===== src/rtl/seq_alu_pkg.sv =====
// Shared opcodes, FSM states and flag bit positions for the sequential ALU core.
package seq_alu_pkg;

  typedef enum logic [3:0] {
    OP_ADD = 4'd0,
    OP_SUB = 4'd1,
    OP_AND = 4'd2,
    OP_OR  = 4'd3,
    OP_XOR = 4'd4,
    OP_SHL = 4'd5,
    OP_SHR = 4'd6,
    OP_MUL = 4'd7,
    OP_DIV = 4'd8
  } op_e;

  typedef enum logic {
    ST_IDLE = 1'b0,
    ST_CALC = 1'b1
  } state_e;

  localparam int FLAG_Z = 3;
  localparam int FLAG_N = 2;
  localparam int FLAG_C = 1;
  localparam int FLAG_V = 0;

endpackage


===== src/rtl/seq_alu_muldiv.sv =====
// Iterative unsigned shift-add multiplier / restoring divider sharing one WIDTH-bit adder.
// hi_nxt/lo_nxt expose the post-iteration values so the caller can commit on the final step.
module seq_alu_muldiv
  import seq_alu_pkg::*;
#(
  parameter int WIDTH = 8
) (
  input  logic             clk,
  input  logic             rst_n,
  input  logic             ena,
  input  logic             load,
  input  logic             step,
  input  logic             div_mode,
  input  logic [WIDTH-1:0] a,
  input  logic [WIDTH-1:0] b,
  output logic             last,
  output logic [WIDTH-1:0] hi_nxt,
  output logic [WIDTH-1:0] lo_nxt
);

  localparam int CW = $clog2(WIDTH + 1);

  logic [CW-1:0]    cnt_q;
  logic [WIDTH-1:0] hi_q;
  logic [WIDTH-1:0] lo_q;
  logic [WIDTH-1:0] m_q;
  logic [WIDTH-1:0] div_rem;
  logic [WIDTH-1:0] add_x;
  logic [WIDTH-1:0] add_y;
  logic             add_cin;
  logic [WIDTH:0]   add_sum;
  logic             div_ok;

  // Divide: partial remainder shifted left with the next dividend bit; subtract via ~m + 1.
  assign div_rem = {hi_q[WIDTH-2:0], lo_q[WIDTH-1]};

  always_comb begin
    add_y   = div_mode ? div_rem : hi_q;
    add_x   = div_mode ? ~m_q : m_q;
    add_cin = div_mode;
  end

  assign add_sum = {1'b0, add_y} + {1'b0, add_x} + {{WIDTH{1'b0}}, add_cin};
  // The bit shifted out of hi makes the trial remainder exceed any divisor.
  assign div_ok  = hi_q[WIDTH-1] | add_sum[WIDTH];

  always_comb begin
    if (div_mode) begin
      hi_nxt = div_ok ? add_sum[WIDTH-1:0] : div_rem;
      lo_nxt = {lo_q[WIDTH-2:0], div_ok};
    end else if (lo_q[0]) begin
      hi_nxt = add_sum[WIDTH:1];
      lo_nxt = {add_sum[0], lo_q[WIDTH-1:1]};
    end else begin
      hi_nxt = {1'b0, hi_q[WIDTH-1:1]};
      lo_nxt = {hi_q[0], lo_q[WIDTH-1:1]};
    end
  end

  assign last = (cnt_q == CW'(1));

  always_ff @(posedge clk or negedge rst_n) begin
    if (!rst_n) begin
      cnt_q <= '0;
    end else if (ena) begin
      if (load) begin
        cnt_q <= CW'(WIDTH);
      end else if (step && (cnt_q != '0)) begin
        cnt_q <= cnt_q - CW'(1);
      end
    end
  end

  always_ff @(posedge clk) begin
    if (ena) begin
      if (load) begin
        hi_q <= '0;
        lo_q <= a;
        m_q  <= b;
      end else if (step) begin
        hi_q <= hi_nxt;
        lo_q <= lo_nxt;
      end
    end
  end

endmodule


===== src/rtl/seq_alu_core.sv =====
// Multi-cycle ALU core: IDLE/CALC FSM, single-cycle datapath, flag generation and
// registered results; MUL and non-zero DIV iterate in seq_alu_muldiv.
module seq_alu_core
  import seq_alu_pkg::*;
#(
  parameter int WIDTH = 8,
  parameter int SHW   = $clog2(WIDTH)
) (
  input  logic             clk,
  input  logic             rst_n,
  input  logic             ena,
  input  logic             start,
  input  logic [3:0]       op,
  input  logic [WIDTH-1:0] a,
  input  logic [WIDTH-1:0] b,
  output logic             busy,
  output logic             done,
  output logic [WIDTH-1:0] result_lo,
  output logic [WIDTH-1:0] result_hi,
  output logic [3:0]       flags,
  output logic             err
);

  localparam int MSB = WIDTH - 1;

  function automatic logic [3:0] mk_flags(input logic z, input logic n,
                                          input logic c, input logic v);
    logic [3:0] f;
    f         = '0;
    f[FLAG_Z] = z;
    f[FLAG_N] = n;
    f[FLAG_C] = c;
    f[FLAG_V] = v;
    return f;
  endfunction

  state_e           state_q;
  state_e           state_d;
  logic             div_q;
  logic             load;
  logic             step;
  logic             commit;
  logic             md_last;
  logic [WIDTH-1:0] md_hi;
  logic [WIDTH-1:0] md_lo;
  logic [WIDTH-1:0] nxt_lo;
  logic [WIDTH-1:0] nxt_hi;
  logic [3:0]       nxt_flags;
  logic             nxt_err;

  logic [SHW-1:0]   amt;
  logic [WIDTH:0]   add_w;
  logic [WIDTH:0]   sub_w;
  logic [WIDTH:0]   shl_w;
  logic [WIDTH:0]   shr_w;
  logic [WIDTH-1:0] sc_lo;
  logic             sc_c;
  logic             sc_v;
  logic             sc_err;

  assign amt   = b[SHW-1:0];
  assign add_w = {1'b0, a} + {1'b0, b};
  assign sub_w = {1'b0, a} - {1'b0, b};
  // One guard bit on each side catches the last bit shifted out.
  assign shl_w = {1'b0, a} << amt;
  assign shr_w = {a, 1'b0} >> amt;

  always_comb begin
    sc_lo  = '0;
    sc_c   = 1'b0;
    sc_v   = 1'b0;
    sc_err = 1'b0;
    case (op)
      OP_ADD: begin
        sc_lo = add_w[MSB:0];
        sc_c  = add_w[WIDTH];
        sc_v  = (a[MSB] == b[MSB]) && (add_w[MSB] != a[MSB]);
      end
      OP_SUB: begin
        sc_lo = sub_w[MSB:0];
        sc_c  = sub_w[WIDTH];
        sc_v  = (a[MSB] != b[MSB]) && (sub_w[MSB] != a[MSB]);
      end
      OP_AND: sc_lo = a & b;
      OP_OR:  sc_lo = a | b;
      OP_XOR: sc_lo = a ^ b;
      OP_SHL: begin
        sc_lo = shl_w[MSB:0];
        sc_c  = shl_w[WIDTH];
      end
      OP_SHR: begin
        sc_lo = shr_w[WIDTH:1];
        sc_c  = shr_w[0];
      end
      OP_MUL, OP_DIV: sc_err = 1'b0;
      default: sc_err = 1'b1;
    endcase
  end

  always_comb begin
    state_d   = state_q;
    load      = 1'b0;
    step      = 1'b0;
    commit    = 1'b0;
    nxt_lo    = result_lo;
    nxt_hi    = result_hi;
    nxt_flags = flags;
    nxt_err   = err;
    case (state_q)
      ST_IDLE: begin
        if (start) begin
          if ((op == OP_MUL) || ((op == OP_DIV) && (b != '0))) begin
            load    = 1'b1;
            state_d = ST_CALC;
          end else if (op == OP_DIV) begin
            // Divide by zero resolves immediately without iterating.
            commit    = 1'b1;
            nxt_lo    = '1;
            nxt_hi    = a;
            nxt_flags = mk_flags(1'b0, a[MSB], 1'b0, 1'b0);
            nxt_err   = 1'b1;
          end else begin
            commit    = 1'b1;
            nxt_lo    = sc_lo;
            nxt_hi    = '0;
            nxt_flags = sc_err ? 4'b0000 : mk_flags(sc_lo == '0, sc_lo[MSB], sc_c, sc_v);
            nxt_err   = sc_err;
          end
        end
      end
      ST_CALC: begin
        step = 1'b1;
        if (md_last) begin
          commit    = 1'b1;
          state_d   = ST_IDLE;
          nxt_lo    = md_lo;
          nxt_hi    = md_hi;
          nxt_flags = mk_flags({md_hi, md_lo} == '0, md_hi[MSB],
                               !div_q && (md_hi != '0), 1'b0);
          nxt_err   = 1'b0;
        end
      end
      default: state_d = ST_IDLE;
    endcase
  end

  always_ff @(posedge clk or negedge rst_n) begin
    if (!rst_n) begin
      state_q   <= ST_IDLE;
      div_q     <= 1'b0;
      done      <= 1'b0;
      result_lo <= '0;
      result_hi <= '0;
      flags     <= '0;
      err       <= 1'b0;
    end else if (ena) begin
      state_q <= state_d;
      done    <= commit;
      if (load) begin
        div_q <= (op == OP_DIV);
        err   <= 1'b0;
      end
      if (commit) begin
        result_lo <= nxt_lo;
        result_hi <= nxt_hi;
        flags     <= nxt_flags;
        err       <= nxt_err;
      end
    end
  end

  assign busy = (state_q == ST_CALC);

  seq_alu_muldiv #(
    .WIDTH(WIDTH)
  ) u_muldiv (
    .clk     (clk),
    .rst_n   (rst_n),
    .ena     (ena),
    .load    (load),
    .step    (step),
    .div_mode(div_q),
    .a       (a),
    .b       (b),
    .last    (md_last),
    .hi_nxt  (md_hi),
    .lo_nxt  (md_lo)
  );

endmodule

===== config.mk =====
export PLATFORM = ihp-sg13g2
export DESIGN_NAME = seq_alu_core
export DESIGN_NICKNAME = d
export VERILOG_FILES = /design/src/rtl/seq_alu_pkg.sv /design/src/rtl/seq_alu_muldiv.sv /design/src/rtl/seq_alu_core.sv
export SDC_FILE = /design/constraint.sdc
export NUM_CORES = 1
export LEC_CHECK = 0
export BUFFER_PORTS_ARGS = -buffer_cell sg13g2_buf_2
export CAP_MARGIN = 25
export CORE_ASPECT_RATIO = 0.5
export CORE_UTILIZATION = 35
export CTS_CLUSTER_DIAMETER = 120
export DETAILED_ROUTE_END_ITERATION = 16
export HOLD_SLACK_MARGIN = 0.1
export PLACE_DENSITY = 0.5
export SLEW_MARGIN = 30
export SYNTH_ARGS = -nofsm -noshare
export SYNTH_HDL_FRONTEND = slang
export SYNTH_HIERARCHICAL = 1
export SYNTH_SLANG_ARGS = --single-unit

===== constraint.sdc =====
create_clock -name clk -period 3.8 [get_ports clk]
set_input_delay 0 -clock clk [delete_from_list [all_inputs] [get_ports clk]]
set_output_delay 0 -clock clk [all_outputs]
set_load 0.02 [all_outputs]

==> results of run 1 <==
-- registers in the layout, summed over array words and instances (netlist names) --
name            flops
result_lo           8
result_hi           8
u_muldiv/cnt_q      4
flags               4
u_muldiv/hi_q       8
done                1
u_muldiv/m_q        8
div_q               1
err                 1
u_muldiv/lo_q       8
busy                1
-- repair_timing --
item / CTS / global route
hold endpoints to repair: 10 / 0
setup endpoints to repair: 0 / 0
hold buffers: 7 / 0
-- power breakdown --
group          switching, mW  internal, mW
logic                  0.763         0.500
clock network          0.146         0.178
registers              0.136          1.04
total                   1.05          1.72
-- cell families after synthesis --
group                  share of synthesized area [%]
AO/OA/AOI/OAI                                   22.1
XOR/XNOR                                        3.25
buffers and inverters                           9.88
flip-flops                                      24.8
multiplexers                                    8.78
other                                         0.0707
AND/OR/NAND/NOR                                 31.1
-- placed cells by master (no fill, tap or decap), types with 11 or more instances in the layout --
master / count
o21ai_1: 91
dfrbpq_1: 52
nor4_1: 15
buf_2: 46
a21o_1: 16
and2_1: 24
buf_1: 75
nor2_1: 58
nand4_1: 14
a221oi_1: 30
nand2b_1: 29
tiehi: 24
nor3_1: 27
a22oi_1: 28
nor2b_1: 16
a21oi_1: 51
inv_1: 39
xnor2_1: 15
or3_1: 11
nand2_1: 76
nand3_1: 28
mux2_1: 35
-- critical path, stage by stage, from the launching register on --
cell and delay (ns):
dfrbpq_1 0.17, buf_1 0.12, buf_1 0.18, inv_4 0.05, buf_1 0.15, nand2_1 0.12
a21oi_1 0.09, o21ai_1 0.15, a221oi_1 0.33, xnor2_1 0.28, mux2_1 0.22, a22oi_1 0.11
inv_1 0.10, nor4_1 0.21, nand4_1 0.16, nor4_1 0.18, o21ai_1 0.11, o21ai_1 0.06
-- per-stage QoR --
| stage | utilization (%) | cells | cell area, µm² |
|---|---|---|---|
| 2_1_floorplan | - | 813 | 10400 |
| 3_3_place_gp | 37.4 | 866 | 10600 |
| 3_5_place_dp | 37.4 | 866 | 10600 |
| 4_1_cts | 38.6 | 886 | 11000 |
| 5_1_grt | 38.6 | 886 | 11000 |
| 6_report | 38.6 | 886 | 11000 |
-- layout make-up --
cell class	instances	area, µm²	area share (%)
tie	24	174	1.59
multi-input combinational	630	6700	61.2
timing repair buffer	128	1080	9.82
sequential	52	2550	23.3
inverter	39	223	2.04
clock buffer	9	212	1.94
clock inverter	4	21.8	0.199
-- metal layers --
layer	share of wire, %	routed length [µm]	vias to the layer above	global-route usage, %
Metal5	0.062	17	-	0
Metal4	4.2	1160	2	0.308
Metal3	46	12700	164	13.8
Metal2	49	13500	2963	19.8
Metal1	-	-	3044	-
-- worst max path at each step --
stage	to	slack [ns]	cells past startpoint
finish	flags[3]	0.87	17
global route	flags[3]	0.60	17
CTS	flags[3]	0.93	16
detailed placement	flags[3]	0.95	16
global placement	flags[3]	1.11	17
floorplan	flags[3]	1.61	16
==> key figures, run 1 <==
Global routing
  – Vias in the first global route: ~6100
  – First-pass GRT wire length: about 42000 µm
  – Gr usage total: slightly above 8%
  – Initial antenna violation count: 0
  – Largest net degree at the start of global routing: 9
  – Total grt overflow: 0

Timing
  – Worst setup margin: ~0.87 ns
  – Sum Neg Setup Slack: 0 ns
  – # setup viols final: 0
  – Max frequency: 0.342 GHz
  – Relative slew margins: 72.1%
  – Max Clock Skew: approximately 0.0032 ns
  – Fin. Hold Viols: 0
  – Max Slew Vio Count: 0
  – RSZ-0062 raised after global routing: no
  – Max-fanout violation count: 0
  – Worst-Margin Slew: about 0.7 ns
  – Final period util: between 70 and 80%
  – Hold WS: 0.118 ns
  – Post-layout min period: 2.93 ns

Power
  – Pwr Total: 2.77 mW
  – Cell area power density: 253 nW/µm²
  – VDD IR max: 0.00308 V
  – Lkg Pwr: around 1100 nW

Synth
  – Synth Warn #: 4
  – Dominant cell by count in the synthesized netlist: o21ai_1
  – Post-Syn Instances: 790
  – Synthesized flop and latch total: 52
  – Seq/Total Area, Yosys: between 20 and 25%
  – Yosys top cell by area: dfrbpq_1
  – Main synth FF type: dfrbpq_1
  – Cell Area, Synth: 10300 µm²
  – Post-synthesis cell type count: 40
  – Syn avg cell area: between 10 and 15 µm²
  – Top cells by count, synth: 91 x o21ai_1, 76 x nand2_1, 58 x nor2_1
  – Yosys top cell area share: between 20% and 30%
  – Synth top area cells: dfrbpq_1 25%, o21ai_1 8.0%, mux2_1 6.2%

Worst setup path
  – FF-to-FF End: flags[3]
  – Crit. Startpoint: div_q
  – WS Path Type: reg2reg
  – Worst setup EP type: flop
  – RR Startpoint: div_q
  – Setup crit start kind: flop
  – Critical-path maximum fanout: 8
  – Reg2reg setup slack: 0.87 ns
  – Crit path arrival time: 2.97 ns
  – WP data required: around 3.9 ns
  – Reg2reg path depth: 17

Clock tree
  – Clk Latency, worst-skew pair: 0.18 ns
  – Clock Tree Root: buf_8
  – Setup bufs post-CTS: 0
  – CTS Sinks: 52
  – CTS Buf Count: 9
  – Post-CTS sizing: 0
  – H-tree depth: 3
  – Clock slew at reported path FFs: 0.03 ns
  – CTS tree: done
  – CTS max path bufs: 2

Drt
  – Vias after detailed routing: around 6200
  – Routed len/inst: slightly above 30 µm
  – Drt first pass iters: 4
  – Final WL: 27300 µm
  – Drt via density: 6.97
  – Initial drt markers: between 400 and 500
  – DRC Markers: 0
  – Antenna Nets Post-Route: 0

Layout
  – Final net count: 908
  – Fill count: ~1900
  – Synthesis-to-finish area growth: 6.68%
  – # diodes: 0
  – Ratio of cells with drive above 1 in the final layout: 7.90%

Floorplan
  – Site Rows: 31
  – Core area: 28300 µm²
  – Die Wd: about 280 µm
  – Initial Utilization: 36.2%
  – Top-Level Pins: 47
  – Die Area: 43300 µm²
  – Die height: 156 µm
  – TAP cells: 0

Place
  – Post-DP HPWL: approximately 22000 µm
  – Port Buffers: 46
  – Placer Congestion: 0.485
  – Placement Setup Slack: around 0.95 ns

Hold path
  – Hold EP: u_muldiv/m_q[7]
  – Hold depth: 2
  – Tightest Hold Check Type: in2reg
  – Hold path start: b[7]

Status
  – Status: finished, final reports clean

Flow run
  – Max_cap viols: 0
(Power assumes the default switching activity.)
==> run 2: changes to the inputs <==
--- a/config.mk
+++ b/config.mk
@@ -12,7 +12,7 @@
 export CTS_CLUSTER_DIAMETER = 120
 export DETAILED_ROUTE_END_ITERATION = 16
 export HOLD_SLACK_MARGIN = 0.1
-export PLACE_DENSITY = 0.5
+export PLACE_DENSITY = 0.52
 export SLEW_MARGIN = 30
 export SYNTH_ARGS = -nofsm -noshare
 export SYNTH_HDL_FRONTEND = slang
==> constraint.sdc (replaced) <==
create_clock -name clk -period 2.4 [get_ports clk]
set_input_delay 0 -clock clk [delete_from_list [all_inputs] [get_ports clk]]
set_output_delay 0 -clock clk [all_outputs]
set_load 0.02 [all_outputs]
==> key figures, run 2 (same netlist as run 1, synthesis figures left out) <==
Status
  – Status: finished, final reports clean (unchanged)

Drt
  – Routed len/inst: 28.9 µm (was 30.8 µm)
  – Drt first pass iters: 4 (unchanged)
  – Final WL: 27400 µm (was 27300 µm)
  – DRC Markers: 0 (unchanged)
  – Initial drt markers: 395 (was 437)
  – Drt via density: 6.73 (was 6.97)
  – Vias after detailed routing: 6376 (was 6173)
  – Antenna Nets Post-Route: 0 (unchanged)

Layout
  – Most frequent cells in the layout: 122 x buf_1, 91 x o21ai_1, 75 x nand2_1 (was 91 x o21ai_1, 76 x nand2_1, 75 x buf_1)
  – Leading cell type in the layout, fill and taps excluded: buf_1 (was o21ai_1)
  – Ratio of cells with drive above 1 in the final layout: 11.0% (was 7.90%)
  – Synthesis-to-finish area growth: 12.7% (was 6.68%)
  – # diodes: 0 (unchanged)
  – Final net count: 969 (was 908)

Global routing
  – Vias in the first global route: 6280 (was 6144)
  – Metal4 Resource Use GR: 0.380% (was 0.308%)
  – Largest net degree at the start of global routing: 9 (unchanged)
  – Gr usage total: 8.27% (was 8.31%)
  – First-pass GRT wire length: 41900 µm (about the same)
  – Global Route Metal2 Usage: 19.7% (was 19.8%)
  – Initial antenna violation count: 0 (unchanged)
  – Gr busiest metal: Metal2 (unchanged)
  – Metal3 Use GR: 13.7% (was 13.8%)
  – Total grt overflow: 0 (unchanged)

Place
  – Placer Congestion: 0.498 (was 0.485)
  – Post-DP HPWL: 22200 µm (was 22000 µm)
  – Placement Setup Slack: -0.0340 ns (was 0.948 ns)
  – Port Buffers: 46 (unchanged)

Floorplan
  – Die height: 156 µm (unchanged)
  – Die Area: 43300 µm² (unchanged)
  – Core area: 28300 µm² (unchanged)
  – Site Rows: 31 (unchanged)
  – TAP cells: 0 (unchanged)
  – Top-Level Pins: 47 (unchanged)
  – Die Wd: 277 µm (unchanged)
  – Initial Utilization: 36.2% (unchanged)

Clock tree
  – CTS tree: done (unchanged)
  – CTS Sinks: 52 (unchanged)
  – CTS max path bufs: 2 (unchanged)
  – Clk Latency, worst-skew pair: 0.18 ns (about the same)
  – H-tree depth: 3 (unchanged)
  – Clock slew at reported path FFs: 0.03 ns (about the same)
  – Clock Tree Root: buf_8 (unchanged)
  – CTS Buf Count: 9 (unchanged)

Timing
  – Final period util: 98.2% (was 77.0%)
  – Max Slew Vio Count: 0 (unchanged)
  – Max-fanout violation count: 0 (unchanged)
  – Worst-Margin Slew: 0.623 ns (was 0.699 ns)
  – Max Clock Skew: 0.00437 ns (was 0.00317 ns)
  – Fin. Hold Viols: 0 (unchanged)
  – # setup viols final: 0 (unchanged)
  – Worst setup margin: 0.0436 ns (was 0.875 ns)
  – RSZ-0062 raised after global routing: yes (was no)
  – Max frequency: 0.424 GHz (was 0.342 GHz)
  – Post-layout min period: 2.36 ns (was 2.93 ns)
  – Relative slew margins: 75.1% (was 72.1%)

Power
  – Pwr Total: 4.66 mW (was 2.77 mW)
  – Lkg Pwr: 1090 nW (was 1120 nW)
  – VDD IR max: 0.00567 V (was 0.00308 V)
  – Cell area power density: 403 nW/µm² (was 253 nW/µm²)

Flow run
  – Max_cap viols: 0 (unchanged)

Worst setup path
  – Critical-path maximum fanout: 4 (was 8)
  – Most frequent CP cell: nor4_2
  – Crit path max-delay cell type: dfrbpq_2 (was a221oi_1)
  – Total buffers and inverters traversed by the critical path: 4 (was 5)
  – Crit-path max cell delay: 0.20 ns (was 0.33 ns)
  – WP data required: 2.44 ns (was 3.85 ns)
  – Crit path arrival time: 2.40 ns (was 2.97 ns)
  – Worst setup EP type: flop (unchanged)
  – CP Cell Sequence: buf_2 -> nor2b_2 -> a21oi_2 -> buf_1 -> xnor2_1 -> a221oi_1 -> buf_1 -> nor4_2 -> nor2_1 -> a221oi_1 -> or4_1 -> nor3_2 -> nor4_2 -> buf_2 -> nand4_1 -> nor4_2 -> o21ai_1 -> o21ai_1 (was buf_1 -> buf_1 -> inv_4 -> buf_1 -> nand2_1 -> a21oi_1 -> o21ai_1 -> a221oi_1 -> xnor2_1 -> mux2_1 -> a22oi_1 -> inv_1 -> nor4_1 -> nand4_1 -> nor4_1 -> o21ai_1 -> o21ai_1)
  – Setup crit start kind: flop (unchanged)
  – WS Path Type: reg2reg (unchanged)
  – Worst path top cell family by delay: simple AND/OR/NAND/NOR gates (was compound AO/OA/AOI/OAI gates)

Hold path
  – Tightest Hold Check Type: in2reg (unchanged)
[run 2: changes by cell type in the layout (fill, tap and decap cells not counted), sizes merged]
cell / delta
buf: +60
dlygate4sd3: +1
[run 2: worst paths after layout]
path | depth (start not counted) | to | from | slack (ns)
worst max-delay path | 18 | flags[3] | u_muldiv/hi_q[1] | 0.04
min in group asynchronous | 2 | result_hi[1] | rst_n | 0.44
worst min-delay path | 4 | u_muldiv/lo_q[2] | a[2] | 0.13
worst min register to register | 2 | result_hi[1] | result_hi[1] | 0.28
worst max register to register | 18 | flags[3] | u_muldiv/hi_q[1] | 0.04
max in group asynchronous | 3 | u_muldiv/cnt_q[0] | rst_n | 1.63
[run 2: timing repair]
action | 4_1_cts | 5_1_grt
pin swaps | 0 | 20
hold buffers | 8 | 0
endpoints found under the hold margin | 13 | 0
gates resized for setup | 1 | 28
setup endpoints to repair | 1 | 2
setup buffers | 0 | 12
[run 2: stage by stage]
stage                     hold WS [ns]  setup TNS, ns  instance area [µm²]  std cells  util, %
after detailed placement         0.198        -0.0340                11000        914     38.7
after global routing             0.123         -0.102                11600        947     40.8
after CTS                        0.117              0                11400        935     40.0
final                            0.127              0                11600        947     40.8
after floorplan                 0.0738              0                10400        813        -
after global placement           0.191              0                11000        914     38.7
[run 2: cell type report]
cell class | instances | area [µm²]
Tie cell | 24 | 174
Inverter | 39 | 223
Clock buffer | 9 | 212
Sequential cell | 52 | 2560
Multi-Input combinational cell | 630 | 6810
Clock inverter | 4 | 21.8
Timing Repair Buffer | 189 | 1580
Fill cell | 1853 | 16800
[run 2: worst reg2reg max path, stage by stage, from the launching register on]
cell and delay, ns:
dfrbpq_2 0.20, buf_2 0.09, nor2b_2 0.04, a21oi_2 0.07, buf_1 0.08, xnor2_1 0.14, a221oi_1 0.15, buf_1 0.11
nor4_2 0.18, nor2_1 0.08, a221oi_1 0.17, or4_1 0.15, nor3_2 0.06, nor4_2 0.14, buf_2 0.12, nand4_1 0.14
nor4_2 0.18, o21ai_1 0.09, o21ai_1 0.06
[run 2: power breakdown]
group / switching, mW / internal, mW
clock: 0.233 / 0.282
sequential: 0.202 / 1.66
combinational: 1.32 / 0.964
total: 1.76 / 2.90
[run 2: metal layers]
metal | vias up | wire length, µm | share of wire (%)
Metal1 | 3176 | - | -
Metal2 | 2985 | 13500 | 49
Metal3 | 203 | 12500 | 46
Metal4 | 12 | 1310 | 4.8
Metal5 | - | 133 | 0.49
==> run 3: changes to the inputs <==
--- a/config.mk
+++ b/config.mk
@@ -12,7 +12,7 @@
 export CTS_CLUSTER_DIAMETER = 120
 export DETAILED_ROUTE_END_ITERATION = 16
 export HOLD_SLACK_MARGIN = 0.1
-export PLACE_DENSITY = 0.52
+export PLACE_DENSITY = 0.5
 export SLEW_MARGIN = 30
 export SYNTH_ARGS = -nofsm -noshare
 export SYNTH_HDL_FRONTEND = slang
==> constraint.sdc (replaced) <==
create_clock -name clk -period 3 [get_ports clk]
set_input_delay 0 -clock clk [delete_from_list [all_inputs] [get_ports clk]]
set_output_delay 0 -clock clk [all_outputs]
set_load 0.02 [all_outputs]
==> key figures, run 3 (same netlist as run 1, synthesis figures left out) <==
Place
  – Post-DP HPWL: 21600 µm (was 22200 µm)
  – Placer Congestion: 0.464 (was 0.498)
  – Placed cell count: 868 (was 914)
  – Port Buffers: 46 (unchanged)

Timing
  – Relative slew margins: 75.8% (was 75.1%)
  – Worst-Margin Slew: 0.606 ns (was 0.623 ns)
  – Max Clock Skew: 0.00206 ns (was 0.00437 ns)
  – Max Slew Vio Count: 0 (unchanged)
  – Max-fanout violation count: 0 (unchanged)
  – Sum Neg Setup Slack: 0 ns (unchanged)
  – Final period util: 88.5% (was 98.2%)
  – RSZ-0062 raised after global routing: no (was yes)
  – Max frequency: 0.377 GHz (was 0.424 GHz)
  – Fin. Hold Viols: 0 (unchanged)
  – Post-layout min period: 2.66 ns (was 2.36 ns)
  – # setup viols final: 0 (unchanged)

Drt
  – Drt via density: 6.79 (was 6.73)
  – Vias after detailed routing: 6043 (was 6376)
  – Drt first pass iters: 5 (was 4)
  – Final WL: 26900 µm (was 27400 µm)
  – Routed len/inst: 30.2 µm (was 28.9 µm)
  – DRC Markers: 0 (unchanged)
  – Antenna Nets Post-Route: 0 (unchanged)
  – Initial drt markers: 485 (was 395)

Power
  – Lkg Pwr: 1120 nW (was 1090 nW)
  – Logic pwr share: 46.1% (was 49.0%)
  – VDD IR max: 0.00303 V (was 0.00567 V)
  – Clock power frac: 11.6% (was 11.1%)
  – Register share of total power: 42.3% (was 39.9%)
  – P_int: 2.19 mW (was 2.90 mW)
  – Switching share of total power: 37.7% (about the same)
  – Sw Pwr: 1.32 mW (was 1.76 mW)
  – Cell area power density: 319 nW/µm² (was 403 nW/µm²)

Status
  – Status: finished, final reports clean (unchanged)

Floorplan
  – TAP cells: 0 (unchanged)
  – Core area: 28300 µm² (unchanged)
  – Die Wd: 277 µm (unchanged)
  – Initial Utilization: 36.2% (unchanged)
  – Top-Level Pins: 47 (unchanged)
  – Die height: 156 µm (unchanged)
  – Site Rows: 31 (unchanged)
  – Die Area: 43300 µm² (unchanged)

Global routing
  – Initial antenna violation count: 0 (unchanged)
  – Largest net degree at the start of global routing: 9 (unchanged)
  – First-pass GRT wire length: 41200 µm (was 41900 µm)
  – Vias in the first global route: 6096 (was 6280)
  – Total grt overflow: 0 (unchanged)
  – Gr usage total: 8.15% (was 8.27%)

Layout
  – Ratio of cells with drive above 1 in the final layout: 8.09% (was 11.0%)
  – Synthesis-to-finish area growth: 7.09% (was 12.7%)
  – # diodes: 0 (unchanged)
  – Post-layout util: 38.8% (was 40.8%)
  – Most frequent cells in the layout: 91 x o21ai_1, 76 x nand2_1, 76 x buf_1 (was 122 x buf_1, 91 x o21ai_1, 75 x nand2_1)
  – Final net count: 912 (was 969)
  – Leading cell type in the layout, fill and taps excluded: o21ai_1 (was buf_1)
  – Non-Filler Instances: 890 (was 947)

Hold path
  – Hold path start: a[1] (was a[2])
  – Hold depth: 4 (unchanged)
  – Tightest Hold Check Type: in2reg (unchanged)

Clock tree
  – Clock Tree Root: buf_8 (unchanged)
  – Clk Latency, worst-skew pair: 0.18 ns (about the same)
  – CTS tree: done (unchanged)
  – Post-CTS sizing: 0 (was 1)
  – H-tree depth: 3 (unchanged)
  – CTS Sinks: 52 (unchanged)
  – CTS max path bufs: 2 (unchanged)
  – CTS Buf Count: 9 (unchanged)
  – Clock slew at reported path FFs: 0.03 ns (about the same)

Worst setup path
  – Crit-path max cell delay: 0.27 ns (was 0.20 ns)
  – Most frequent CP cell: o21ai_1 (was nor4_2)
  – WS Path Type: reg2reg (unchanged)
  – Worst setup EP type: flop (unchanged)
  – Critical-path maximum fanout: 8 (was 4)
  – Crit path max-delay cell type: dfrbpq_1 (was dfrbpq_2)
  – Crit path arrival time: 2.70 ns (was 2.40 ns)
  – WP depth: 16 (was 18)
  – CP Cell Sequence: buf_1 -> nand3b_1 -> o21ai_1 -> a21oi_1 -> o21ai_1 -> a221oi_1 -> buf_2 -> xnor2_1 -> mux2_1 -> a22oi_1 -> inv_1 -> nor4_1 -> nand4_1 -> nor4_1 -> o21ai_1 -> o21ai_1 (was buf_2 -> nor2b_2 -> a21oi_2 -> buf_1 -> xnor2_1 -> a221oi_1 -> buf_1 -> nor4_2 -> nor2_1 -> a221oi_1 -> or4_1 -> nor3_2 -> nor4_2 -> buf_2 -> nand4_1 -> nor4_2 -> o21ai_1 -> o21ai_1)
  – Total buffers and inverters traversed by the critical path: 3 (was 4)
  – WP data required: 3.05 ns (was 2.44 ns)
  – Crit. Startpoint: div_q (was u_muldiv/hi_q[1])
  – Reg2reg path depth: 16 (was 18)
  – Worst path top cell family by delay: compound AO/OA/AOI/OAI gates (was simple AND/OR/NAND/NOR gates)
  – RR Startpoint: div_q (was u_muldiv/hi_q[1])
  – Setup crit start kind: flop (unchanged)

Flow run
  – Max_cap viols: 0 (unchanged)
-- run 3: changes by cell type in the layout (fill, tap and decap cells not counted), sizes merged --
| cell | change |
|---|---|
| buf | -57 |
-- run 3: power groups by stage --
stage | Combinational, mW | Sequential, mW | Clock [mW]
2_1_floorplan | 1.14 | 1.51 | 0
3_3_place_gp | 1.61 | 1.50 | 0
3_5_place_dp | 1.60 | 1.50 | 0
4_1_cts | 1.61 | 1.49 | 0.419
5_1_grt | 1.79 | 1.52 | 0.447
6_report | 1.62 | 1.49 | 0.409
-- run 3: worst paths after layout --
check | to | slack, ns
worst max-delay path | flags[3] | 0.34
worst min-delay path | u_muldiv/lo_q[1] | 0.11
worst max register to register | flags[3] | 0.34
worst min register to register | result_lo[4] | 0.29
max in group asynchronous | u_muldiv/cnt_q[0] | 2.29
min in group asynchronous | result_lo[5] | 0.41
-- run 3: metal layers --
metal   GRT usage (%)  vias to the layer above  part of all wire [%]  wire (µm)
Metal1              -                     3053                     -          -
Metal4          0.359                        6                   3.4        914
Metal5              0                        -                  0.16         44
Metal2           19.4                     2831                    50      13500
Metal3           13.5                      153                    46      12400
-- run 3: through the flow --
| step | setup slack (ns) | power (mW) | instance area, µm² | hold WS (ns) |
|---|---|---|---|---|
| 6_report | 0.345 | 3.51 | 11000 | 0.105 |
| 5_1_grt | 0.0662 | 3.76 | 11000 | 0.113 |
| 4_1_cts | 0.290 | 3.52 | 11000 | 0.102 |
| 3_5_place_dp | 0.295 | 3.10 | 10600 | 0.232 |
| 3_3_place_gp | 0.447 | 3.10 | 10600 | 0.217 |
| 2_1_floorplan | 0.814 | 2.65 | 10400 | 0.0738 |
-- run 3: what timing repair did --
action                                 in CTS  in global routing
endpoints found under the hold margin      11                  0
setup endpoints to repair                   0                  1
setup buffers                               0                  1
hold buffers                                8                  0
-- run 3: final cells by class --
| type | instances | area, µm² |
|---|---|---|
| clock buffers | 9 | 212 |
| clock inverters | 4 | 21.8 |
| fillers | 1888 | 17400 |
| inverters | 39 | 223 |
| multi-input cells | 630 | 6700 |
| flip-flops and latches | 52 | 2550 |
| tie cells | 24 | 174 |
| repair buffers | 132 | 1120 |
-- run 3: worst min-delay path, cell delays in order --
cell	delay, ns
buf_2	0.07
and2_1	0.08
a21oi_1	0.05
o21ai_1	0.05
